--- src/rtl/alu_operand_sequencer_if.sv ---
`default_nettype none
`timescale 1ns/1ps
// +----------------------------------------------------------------------------+
// | alu_operand_sequencer_if : switch/button/ALU bus of the operand sequencer  |
// | Rev 1.0                                                                    |
// +----------------------------------------------------------------------------+
interface alu_operand_sequencer_if #(
  parameter int SIZEDATA = 8,
  parameter int SIZEOP   = 6
) ();

  logic [SIZEDATA-1:0] SWITCHES;
  logic                BTN_NEXT;
  logic                BTN_CLEAR;
  logic [SIZEDATA-1:0] ALU_RESULT;
  // Operands are two's complement; signedness is interpreted by the ALU.
  logic [SIZEDATA-1:0] DATOA;
  logic [SIZEDATA-1:0] DATOB;
  logic [SIZEOP-1:0]   OPCODE;
  logic [SIZEDATA-1:0] LEDS;
  logic [2:0]          STATE;
  logic                DONE;

  modport master (
    input  SWITCHES, BTN_NEXT, BTN_CLEAR, ALU_RESULT,
    output DATOA, DATOB, OPCODE, LEDS, STATE, DONE
  );

  modport slave (
    output SWITCHES, BTN_NEXT, BTN_CLEAR, ALU_RESULT,
    input  DATOA, DATOB, OPCODE, LEDS, STATE, DONE
  );

endinterface
`default_nettype wire

--- src/rtl/alu_operand_sequencer.sv ---
`default_nettype none
`timescale 1ns/1ps
// +----------------------------------------------------------------------------+
// | alu_operand_sequencer : single-button A/B/opcode loader with held result   |
// | Rev 1.0                                                                    |
// +----------------------------------------------------------------------------+
module alu_operand_sequencer #(
  parameter int SIZEDATA        = 8,
  parameter int SIZEOP          = 6,
  parameter int DEBOUNCE_CYCLES = 1000000
) (
  input  wire logic               CLK,
  input  wire logic               RESET,
  alu_operand_sequencer_if.master bus
);

  localparam int                 c_cnt_w    = $clog2(DEBOUNCE_CYCLES);
  localparam logic [c_cnt_w-1:0] c_cnt_last = c_cnt_w'(DEBOUNCE_CYCLES - 1);
  localparam int                 c_nbtn     = 2;
  localparam int                 c_btn_next = 0;
  localparam int                 c_btn_clr  = 1;

  typedef enum logic [2:0] {
    S_A    = 3'd0,
    S_B    = 3'd1,
    S_OP   = 3'd2,
    S_EXEC = 3'd3,
    S_SHOW = 3'd4
  } state_t;

  logic [c_nbtn-1:0] w_btn_raw;
  logic [c_nbtn-1:0] w_btn_pulse;
  logic              w_p_next;
  logic              w_p_clear;

  assign w_btn_raw[c_btn_next] = bus.BTN_NEXT;
  assign w_btn_raw[c_btn_clr]  = bus.BTN_CLEAR;

  // Per button: 2-FF synchronizer, stability-counter debounce, rising-edge pulse.
  for (genvar gi = 0; gi < c_nbtn; gi++) begin : g_btn
    logic               r_meta;
    logic               r_sync;
    logic               r_db;
    logic               r_db_q;
    logic               r_pulse;
    logic [c_cnt_w-1:0] r_cnt;

    always_ff @(posedge CLK or negedge RESET) begin
      if (!RESET) begin
        r_meta  <= 1'b0;
        r_sync  <= 1'b0;
        r_db    <= 1'b0;
        r_db_q  <= 1'b0;
        r_pulse <= 1'b0;
        r_cnt   <= '0;
      end else begin
        r_meta  <= w_btn_raw[gi];
        r_sync  <= r_meta;
        r_db_q  <= r_db;
        r_pulse <= r_db & ~r_db_q;
        if (r_sync == r_db) begin
          r_cnt <= '0;
        end else if (r_cnt == c_cnt_last) begin
          r_db  <= r_sync;
          r_cnt <= '0;
        end else begin
          r_cnt <= r_cnt + c_cnt_w'(1);
        end
      end
    end

    assign w_btn_pulse[gi] = r_pulse;
  end

  assign w_p_next  = w_btn_pulse[c_btn_next];
  assign w_p_clear = w_btn_pulse[c_btn_clr];

  state_t r_state;
  state_t w_state_nxt;
  logic   w_load_a;
  logic   w_load_b;
  logic   w_load_op;
  logic   w_capture;
  logic   w_clear;

  always_ff @(posedge CLK or negedge RESET) begin
    if (!RESET) begin
      r_state <= S_A;
    end else begin
      r_state <= w_state_nxt;
    end
  end

  // Clear overrides every state, so a coincident NEXT is simply dropped.
  always_comb begin
    w_state_nxt = r_state;
    w_load_a    = 1'b0;
    w_load_b    = 1'b0;
    w_load_op   = 1'b0;
    w_capture   = 1'b0;
    w_clear     = 1'b0;
    if (w_p_clear) begin
      w_clear     = 1'b1;
      w_state_nxt = S_A;
    end else begin
      case (r_state)
        S_A: begin
          if (w_p_next) begin
            w_load_a    = 1'b1;
            w_state_nxt = S_B;
          end
        end
        S_B: begin
          if (w_p_next) begin
            w_load_b    = 1'b1;
            w_state_nxt = S_OP;
          end
        end
        S_OP: begin
          if (w_p_next) begin
            w_load_op   = 1'b1;
            w_state_nxt = S_EXEC;
          end
        end
        S_EXEC: begin
          w_capture   = 1'b1;
          w_state_nxt = S_SHOW;
        end
        S_SHOW: begin
          if (w_p_next) begin
            w_state_nxt = S_A;
          end
        end
        default: begin
          w_state_nxt = S_A;
        end
      endcase
    end
  end

  logic [SIZEDATA-1:0] r_dato_a;
  logic [SIZEDATA-1:0] r_dato_b;
  logic [SIZEOP-1:0]   r_opcode;
  logic [SIZEDATA-1:0] r_leds;
  logic                r_done;

  // LEDS only samples the ALU in S_EXEC, after OPCODE has settled for a cycle.
  always_ff @(posedge CLK or negedge RESET) begin
    if (!RESET) begin
      r_dato_a <= '0;
      r_dato_b <= '0;
      r_opcode <= '0;
      r_leds   <= '0;
      r_done   <= 1'b0;
    end else if (w_clear) begin
      r_dato_a <= '0;
      r_dato_b <= '0;
      r_opcode <= '0;
      r_leds   <= '0;
      r_done   <= 1'b0;
    end else begin
      r_done <= w_capture;
      if (w_load_a) begin
        r_dato_a <= bus.SWITCHES;
      end
      if (w_load_b) begin
        r_dato_b <= bus.SWITCHES;
      end
      if (w_load_op) begin
        r_opcode <= bus.SWITCHES[SIZEOP-1:0];
      end
      if (w_capture) begin
        r_leds <= bus.ALU_RESULT;
      end
    end
  end

  assign bus.DATOA  = r_dato_a;
  assign bus.DATOB  = r_dato_b;
  assign bus.OPCODE = r_opcode;
  assign bus.LEDS   = r_leds;
  assign bus.STATE  = r_state;
  assign bus.DONE   = r_done;

endmodule
`default_nettype wire

--- src/flat_wrapper.sv ---
// flat-port wrapper written by rule: the top's interface ports become plain ports
module alu_operand_sequencer_flat 
#(
  parameter int SIZEDATA        = 8,
  parameter int SIZEOP          = 6,
  parameter int DEBOUNCE_CYCLES = 1000000
)
  (CLK, RESET, bus_SWITCHES, bus_BTN_NEXT, bus_BTN_CLEAR, bus_ALU_RESULT, bus_DATOA, bus_DATOB, bus_OPCODE, bus_LEDS, bus_STATE, bus_DONE);
  alu_operand_sequencer_if #(.SIZEDATA(SIZEDATA), .SIZEOP(SIZEOP)) bus_i ();
  input  wire logic CLK;
  input  wire logic RESET;
  input wire logic [$bits(bus_i.SWITCHES)-1:0] bus_SWITCHES;
  input wire logic [$bits(bus_i.BTN_NEXT)-1:0] bus_BTN_NEXT;
  input wire logic [$bits(bus_i.BTN_CLEAR)-1:0] bus_BTN_CLEAR;
  input wire logic [$bits(bus_i.ALU_RESULT)-1:0] bus_ALU_RESULT;
  output wire logic [$bits(bus_i.DATOA)-1:0] bus_DATOA;
  output wire logic [$bits(bus_i.DATOB)-1:0] bus_DATOB;
  output wire logic [$bits(bus_i.OPCODE)-1:0] bus_OPCODE;
  output wire logic [$bits(bus_i.LEDS)-1:0] bus_LEDS;
  output wire logic [$bits(bus_i.STATE)-1:0] bus_STATE;
  output wire logic [$bits(bus_i.DONE)-1:0] bus_DONE;
  assign bus_i.SWITCHES = bus_SWITCHES;
  assign bus_i.BTN_NEXT = bus_BTN_NEXT;
  assign bus_i.BTN_CLEAR = bus_BTN_CLEAR;
  assign bus_i.ALU_RESULT = bus_ALU_RESULT;
  assign bus_DATOA = bus_i.DATOA;
  assign bus_DATOB = bus_i.DATOB;
  assign bus_OPCODE = bus_i.OPCODE;
  assign bus_LEDS = bus_i.LEDS;
  assign bus_STATE = bus_i.STATE;
  assign bus_DONE = bus_i.DONE;
  alu_operand_sequencer #(.SIZEDATA(SIZEDATA), .SIZEOP(SIZEOP), .DEBOUNCE_CYCLES(DEBOUNCE_CYCLES)) u_core (.CLK(CLK), .RESET(RESET), .bus(bus_i));
endmodule
--- config.mk ---
export PLATFORM = ihp-sg13g2
export DESIGN_NAME = alu_operand_sequencer_flat
export DESIGN_NICKNAME = d
export VERILOG_FILES = /design/src/rtl/alu_operand_sequencer_if.sv /design/src/rtl/alu_operand_sequencer.sv /design/src/flat_wrapper.sv
export SDC_FILE = /design/constraint.sdc
export NUM_CORES = 1
export LEC_CHECK = 0
export BUFFER_PORTS_ARGS = -buffer_cell sg13g2_buf_2
export CAP_MARGIN = 20
export CELL_PAD_IN_SITES_DETAIL_PLACEMENT = 0
export CELL_PAD_IN_SITES_GLOBAL_PLACEMENT = 1
export CORE_MARGIN = 24
export CORE_UTILIZATION = 37
export DETAILED_ROUTE_END_ITERATION = 6
export PLACE_DENSITY_LB_ADDON = 0.1
export SETUP_SLACK_MARGIN = 0.2
export SYNTH_ARGS = -nofsm -noshare
export SYNTH_HDL_FRONTEND = slang
export SYNTH_SLANG_ARGS = --single-unit
--- constraint.sdc ---
create_clock -name CLK -period 2.85 [get_ports CLK]
set_input_delay 0.7125 -clock CLK [delete_from_list [all_inputs] [get_ports CLK]]
set_output_delay 0.7125 -clock CLK [all_outputs]
set_load 0.03 [all_outputs]
# After elaboration in Yosys (flattened, before gate mapping)
# Cells that the tools add are included.
# W data, S select, Z words.
[word_totals]
n_memories = 0
register_bits = 84
ramBits = 0
mem_bits_ro = 0
latchBits = 0
wordCells = 75
inputBits = 20
[classes]
muxes = 29
magnitude_cmp = 0
bitwise_logic = 6
div = 0
reduce_logical = 8
n_addsub = 2
eq_ne = 12
n_shift = 0
multipliers = 0
[op_table]
columns = ["operator", "n"]
rows = [
  ["$mux W20", 4],
  ["$mux W8", 6],
  ["$add A20 B1 Y20 const B", 2],
  ["$eq A20 B20 Y1 const B", 2],
  ["$mux W3", 5],
  ["$pmux W3 S5", 1],
  ["$mux W6", 2],
  ["$ne A3 B1 Y1 const B", 4],
  ["$mux W1", 11],
  ["$reduce_bool A2 Y1", 4],
  ["$eq A3 B2 Y1 const B", 2],
  ["$not A1 Y1", 4],
  ["$reduce_and A2 Y1", 2],
  ["$reduce_and A4 Y1", 1],
  ["$eq A3 B1 Y1 const B", 1],
  ["$eq A3 B3 Y1 const B", 1],
  ["$logic_not A3 Y1", 1],
  ["$and A1 B1 Y1", 2],
  ["$eq A1 B1 Y1", 2],
]

# Depth between registers and ports, before layout
# Gate-level depths: netlist of run 1.
[depth]
depth_word = 5
mapped_depth = 5

# Worst setup path before layout of run 1
# No wires, ideal clock.
[synth_path]
path_type = "flip-flop to flip-flop"
from = "register u_core.g_btn[0].r_cnt[1]"
to = "register u_core.g_btn[0].r_cnt[17]"
setup_ns = 0.125
setup_slack_ns = 1.797
path_buffers = 1
path_stages_with_launch = 6
arrival_time_ns = 0.928
path_cell_list = "dfrbpq_1 -> nand4_1 -> buf_4 -> or4_2 -> or3_1 -> a21oi_1"
[synth_between]
elab_chain_len = 3
[synth_rtl]
columns = ["item", "line", "source"]
rows = [
  ["from (decl)", "alu_operand_sequencer.sv:46", "logic [c_cnt_w-1:0] r_cnt;"],
  ["from (signal assigned)", "alu_operand_sequencer.sv:67", "r_cnt <= r_cnt + c_cnt_w'(1);"],
  ["$add A20 B1 Y20 / $eq A20 B20 Y1 (equally long branches)", "alu_operand_sequencer.sv:67, alu_operand_sequencer.sv:63", ""],
  ["$mux W20 (*)", "alu_operand_sequencer.sv:63", "end else if (r_cnt == c_cnt_last) begin"],
  ["$mux W20 (*)", "alu_operand_sequencer.sv:61", "if (r_sync == r_db) begin"],
]
# Every way passes the cells marked *; elsewhere a longest branch is shown, timed or not.
# A chain may end at the register's enable or synchronous reset.

# Worst setup path after layout of run 1
[layout_path]
from = "register u_core.r_state[0], in the netlist u_core.bus.STATE[0]"
to = "output port bus_STATE[0]"
[layout_rtl]
columns = ["item", "line", "source"]
rows = [
  ["from (decl)", "alu_operand_sequencer.sv:78", "state_t r_state;"],
  ["from (signal assigned)", "alu_operand_sequencer.sv:90", "r_state <= w_state_nxt;"],
  ["to (decl)", "flat_wrapper.sv:20", "output wire logic [$bits(bus_i.STATE)-1:0] bus_STATE;"],
]
# No word-level cell between the ends.

==> results of run 1 <==
final timing paths:
check | start | end | slack, ns | cells past startpoint
worst min-delay path | u_core.g_btn[0].r_meta$_DFF_PN0_ | u_core.g_btn[0].r_sync$_DFF_PN0_ | 0.20 | 0
worst max-delay path | u_core.bus.STATE[0]$_DFFE_PN0P_ | bus_STATE[0] | 1.36 | 1
max in group asynchronous | RESET | u_core.g_btn[0].r_cnt[17]$_DFF_PN0_ | 1.59 | 4
worst min register to register | u_core.g_btn[0].r_meta$_DFF_PN0_ | u_core.g_btn[0].r_sync$_DFF_PN0_ | 0.20 | 0
min in group asynchronous | RESET | u_core.g_btn[1].r_cnt[12]$_DFF_PN0_ | 0.61 | 1
worst max register to register | u_core.g_btn[1].r_cnt[0]$_DFF_PN0_ | u_core.g_btn[1].r_cnt[17]$_DFF_PN0_ | 1.52 | 5
state kept, by name (all words and copies together) (netlist names), 3 cells and up:
signal and count:
u_core.g_btn.r_cnt 40, u_core.bus.DATOA 8, u_core.bus.LEDS 8, u_core.bus.DATOB 8, u_core.bus.OPCODE 6, u_core.bus.STATE 3
cells in the mapped netlist, drive strengths merged:
library cell,instances,share of area (%)
and2,1,0.13
nand3,11,1.4
dfrbpq,84,60
or2,2,0.26
nand2,54,5.7
and4,2,0.42
nor3,5,0.66
or3,6,1.1
mux2,9,2.4
nand4,10,1.6
or4,5,1.1
xnor2,21,4.4
inv,8,0.63
nor2b,10,1.3
a21o,1,0.18
o21ai,17,2.2
nor2,41,4.4
nand3b,5,0.92
and3,1,0.18
nor4,12,2.2
xor2,10,2.1
a21oi,27,3.5
buf,15,1.8
nand2b,14,1.8
per-layer routing:
| layer | global-route usage [%] | up-vias | share of wire (%) |
|---|---|---|---|
| Metal5 | 0 | - | 0 |
| Metal4 | 0 | 0 | 0.40 |
| Metal3 | 8.41 | 13 | 50 |
| Metal2 | 11.7 | 1283 | 50 |
| Metal1 | - | 1507 | - |
cell families after synthesis:
kind of cell,Yosys count
xor gates and xnor gates,31
DFF,84
buffers and inverters,23
and+or+nand+nor,179
AOI/OAI and AO/OA,45
muxes,9
layout make-up:
type	count	share of cell area, %
Clock buffer	17	4.94
Clock inverter	12	0.823
Inverter	8	0.549
Multi-Input combinational cell	264	33.1
Sequential cell	84	51.9
Timing Repair Buffer	82	8.71
power groups by stage:
stage / Sequential [mW] / Clock (mW) / Combinational [mW]
final: 1.56 / 0.751 / 0.0541
after CTS: 1.56 / 0.770 / 0.0555
after floorplan: 1.58 / 0 / 0.0141
after global placement: 1.58 / 0 / 0.0545
after detailed placement: 1.58 / 0 / 0.0551
after global routing: 1.56 / 0.819 / 0.0605
per-stage QoR:
step / area, sq um / utilization (%) / hold slack, ns / power (mW)
2_1_floorplan: 6910 / - / 0.184 / 1.59
3_3_place_gp: 7480 / 41.4 / 0.193 / 1.63
3_5_place_dp: 7480 / 41.4 / 0.189 / 1.63
4_1_cts: 7930 / 44.0 / 0.204 / 2.39
5_1_grt: 7930 / 44.0 / 0.208 / 2.44
6_report: 7930 / 44.0 / 0.197 / 2.37
==> flow_summary.ini, run 1 <==
[run_status]
status = finished, violations left
violations = fanout limit

[critical_path]
crit_chain = buf_2
critPathBufInv = 1
critPathRequiredTime_ns = 2.14
crit_type = flop to output pin
cp_max_fo = 8
startpoint_type = flop
path_delay_family = flip-flops
max_stage_delay_ns = 0.27
critical_path_arrival_ns = 0.78
crit_slowest_cell = dfrbpq_1
endpoint_kind = output pin

[grt]
grt_usage_pct = 4.94
grt_pass1_vias = 3016
grt_pass1_wl_um = 19100
grt_overflow = 0
grt_max_degree = 17
antenna_found_initial = 0

[run]
cap_violations = 0

[finish]
final_common_cell = dfrbpq_1
area_growth_pct = 14.8
stdcell_count = 467
final_nets = 477
final_cell_mix = dfrbpq_1 (84), nand2_1 (54), buf_2 (53)
regArea_sq_um = 4120
fillers = 1099
multi_input_area_sq_um = 2630
antenna_cells = 0
drive_gt1_share_pct = 15.8

[logic_synthesis]
synth_comb_area_leader = simple AND/OR/NAND/NOR gates
synth_compound_area_share_pct = 5.96
synth_area_per_cell_sq_um = 18.6
synth_xor_area_share_pct = 6.51
syn-cell-area_sq_um = 6910
synth_seq_area_share_pct = 59.6
synth_warnings = 1
synth_mux_area_share_pct = 2.36
synthCells = 371
synth-seq-cells = 84
ys_types = 29
synthSimpleGateAreaFrac_pct = 23.2
synth_fp_nets = 391

[timing]
fin_crit_ns = 1.49
setup_viol = 0
finClkSkew_ns = 0.00308
max-slew-margin-rel_pct = 83.9
fin_setup_tns_ns = 0
fmax_mhz = 671
hold_viol_final = 0
finalCritPeriodShare_pct = 52.3
rsz0062_at_grt = no
worst_slew_pin_slew_ns = 0.405
drv_fanout = 1
slew_violations = 0
setup_ws_ns = 1.36

[placement]
gpl.final_weighted_congestion = 0.545
numPortBuffers = 53
dp_slack_ns = 1.23
dp.cells = 438
hpwl_um = 9080

[power_and_ir_drop]
ir_worst_vdd_mv = 5.55
p_leak_nw = 665
p_switching_uw = 356
p_int_mw = 2.01
p_comb_share_pct = 2.3
power.share.sequential_pct = 66.0
swShare_pct = 15.1
pwr_density_cell_nw_per_um2 = 298
clockPowerShare_pct = 31.7

[cts]
cts_buffers = 17
root_buffer = buf_4
cts_hold_buf = 0
clkTransAtPathRegs_ns = 0.04
clk_latency_ns = 0.34
post_cts_resized = 0
postCtsSetupRepairBufs = 0
numClockSinks = 84
tritoncts = built
clk_path_buf_depth = 2
htreeDepth = 4

[floorplanning]
core_area_sq_um = 18000
dieArea_sq_um = 34100
n_tap_cell = 0
fp-row-count = 35
fp.dieW_um = 185
initial_core_util_pct = 38.3
boundaryPins = 54
die_height_um = 185

[routing]
drtIter0Drc = 95
drc = 0
first_pass_iters = 4
wl_metal4_um = 48
wl_per_cell_um = 25.9
wl_metal2_um = 6040
wirelength_um = 12100
antenna_left = 0
metal3_wirelength_um = 5990
routed-via-count = 2803
vias_per_cell = 6.00

[min_path]
hold_class = flop to flop
Power figures use the tool's default switching activity.
==> inputs of run 2 (changes only) <==
==> constraint.sdc (replaced) <==
create_clock -name CLK -period 1.3 [get_ports CLK]
set_input_delay 0.325 -clock CLK [delete_from_list [all_inputs] [get_ports CLK]]
set_output_delay 0.325 -clock CLK [all_outputs]
set_load 0.03 [all_outputs]
==> run 2 against run 1 <==
Against the previous run:
- the flow still finishes with violations (fanout limit)
- routed wire length increased by 2.0%
- sequential share of layout area fell by 2.2 points
- clock power rose by 120%
- non-clock buffer count rose by 29
- final area rose by 5.4%
- critical path type is now flop to flop
- largest power group unchanged
==> flow_summary.ini, run 2 (synthesis results as in run 1) <==
[timing]
worst_slew_pin_slew_ns = 0.226
drv_fanout = 1
slew_violations = 0
finClkSkew_ns = 0.00610
hold_viol_final = 0
fin_hold_ws_ns = 0.0821
max-slew-margin-rel_pct = 91.0
rsz0062_at_grt = yes
setup_viol = 0
fin_setup_tns_ns = 0
fin_crit_ns = 1.08
fmax_mhz = 929
finalCritPeriodShare_pct = 82.8

[finish]
design_area_sq_um = 8360
antenna_cells = 0
drive_gt1_share_pct = 24.4
final_cell_mix = buf_2 (65), dfrbpq_1 (65), nand2_1 (54)
largest_reg_flops = 40
area_growth_pct = 21.0
largest-register = u_core.g_btn.r_cnt
final_nets = 506

[routing]
vias_per_cell = 5.82
antenna_left = 0
wl_per_cell_um = 24.8
first_pass_iters = 4
drc = 0
routed-via-count = 2886
drtIter0Drc = 139
wirelength_um = 12300

[placement]
place_area_sq_um = 7550
hpwl_um = 8950
numPortBuffers = 53
gpl.final_weighted_congestion = 0.544

[min_path]
hold_class = primary input to flop
min_path_cells = 1

[critical_path]
crit_type = flop to flop
cp_max_fo = 5
critPathRequiredTime_ns = 1.50
endpoint_kind = flop
critical_path_arrival_ns = 1.28
startpoint_type = flop
reg2reg_depth = 4

[grt]
grt_pass1_vias = 3091
antenna_found_initial = 0
grt_usage_pct = 4.95
grt_pass1_wl_um = 19300
grt_overflow = 0
grt_max_degree = 17

[cts]
root_buffer = buf_4
tritoncts = built
numClockSinks = 84
cts_hold_buf = 0
clk_path_buf_depth = 2
clk_latency_ns = 0.33
htreeDepth = 4
clkTransAtPathRegs_ns = 0.04
cts_buffers = 17

[run_status]
status = finished, violations left
violations = fanout limit

[floorplanning]
fp-row-count = 35
core_area_sq_um = 18000
n_tap_cell = 0
initial_core_util_pct = 38.3
fp.dieW_um = 185
die_height_um = 185
dieArea_sq_um = 34100
boundaryPins = 54

[power_and_ir_drop]
ir_worst_vdd_mv = 10.6
pwr_density_cell_nw_per_um2 = 623
p_leak_nw = 639

[run]
cap_violations = 0
-- run 2: cell types whose count changed in the layout (fill, tap and decap cells not counted), sizes merged --
cell | before | now
buf | 99 | 128
-- run 2: critical path, cell delays in order (launching register included) --
cell and delay (ns):
dfrbpq_1 0.23, nand4_1 0.18, or4_1 0.32, or3_1 0.16
a21oi_1 0.07
-- run 2: layout make-up --
cell class	instances	area, sq um
Fill cell	1102	9670
Sequential cell	84	4150
Multi-Input combinational cell	264	2730
Timing Repair Buffer	111	985
Clock buffer	17	392
Clock inverter	12	65.3
Inverter	8	43.5
-- run 2: stage by stage --
stage / setup slack (ns) / power [mW] / std cells / utilization [%]
CTS: 0.195 / 5.24 / 476 / 44.7
global placement: 0.0637 / 3.58 / 444 / 41.9
global route: 0.165 / 5.39 / 496 / 46.4
detailed placement: 0.0904 / 3.58 / 444 / 41.9
finish: 0.223 / 5.21 / 496 / 46.4
floorplan: 0.247 / 3.49 / 371 / -
-- run 2: final timing paths --
path | from | endpoint | slack, ns
min reg2reg | u_core.g_btn[0].r_meta$_DFF_PN0_ | u_core.g_btn[0].r_sync$_DFF_PN0_ | 0.19
max reg2reg | u_core.g_btn[1].r_cnt[14]$_DFF_PN0_ | u_core.g_btn[1].r_cnt[18]$_DFF_PN0_ | 0.22
max in group asynchronous | RESET | u_core.g_btn[1].r_cnt[12]$_DFF_PN0_ | 0.65
min | bus_BTN_NEXT | u_core.g_btn[0].r_meta$_DFF_PN0_ | 0.08
min in group asynchronous | RESET | u_core.g_btn[1].r_cnt[17]$_DFF_PN0_ | 0.27
max | u_core.g_btn[1].r_cnt[14]$_DFF_PN0_ | u_core.g_btn[1].r_cnt[18]$_DFF_PN0_ | 0.22
-- run 2: layer usage --
layer   track usage, %  vias to the layer above  wire length [um]  share of wire [%]
Metal1               -                     1563                 -                  -
Metal2            11.3                     1310              6240                 51
Metal3            8.78                       13              6040                 49
Metal4               0                        0                32               0.26
Metal5               0                        -                 0                  0
-- run 2: power breakdown --
| group | internal (mW) | total, mW | switching, mW |
|---|---|---|---|
| Clock | 0.955 | 1.65 | 0.694 |
| Combinational | 0.0513 | 0.129 | 0.0773 |
| Sequential | 3.41 | 3.43 | 0.0158 |
-- run 2: timing repair --
action	4_1_cts	5_1_grt
setup buffers	3	20
gates resized for setup	7	31
endpoints found under the setup margin	20	37
pin swaps	5	12
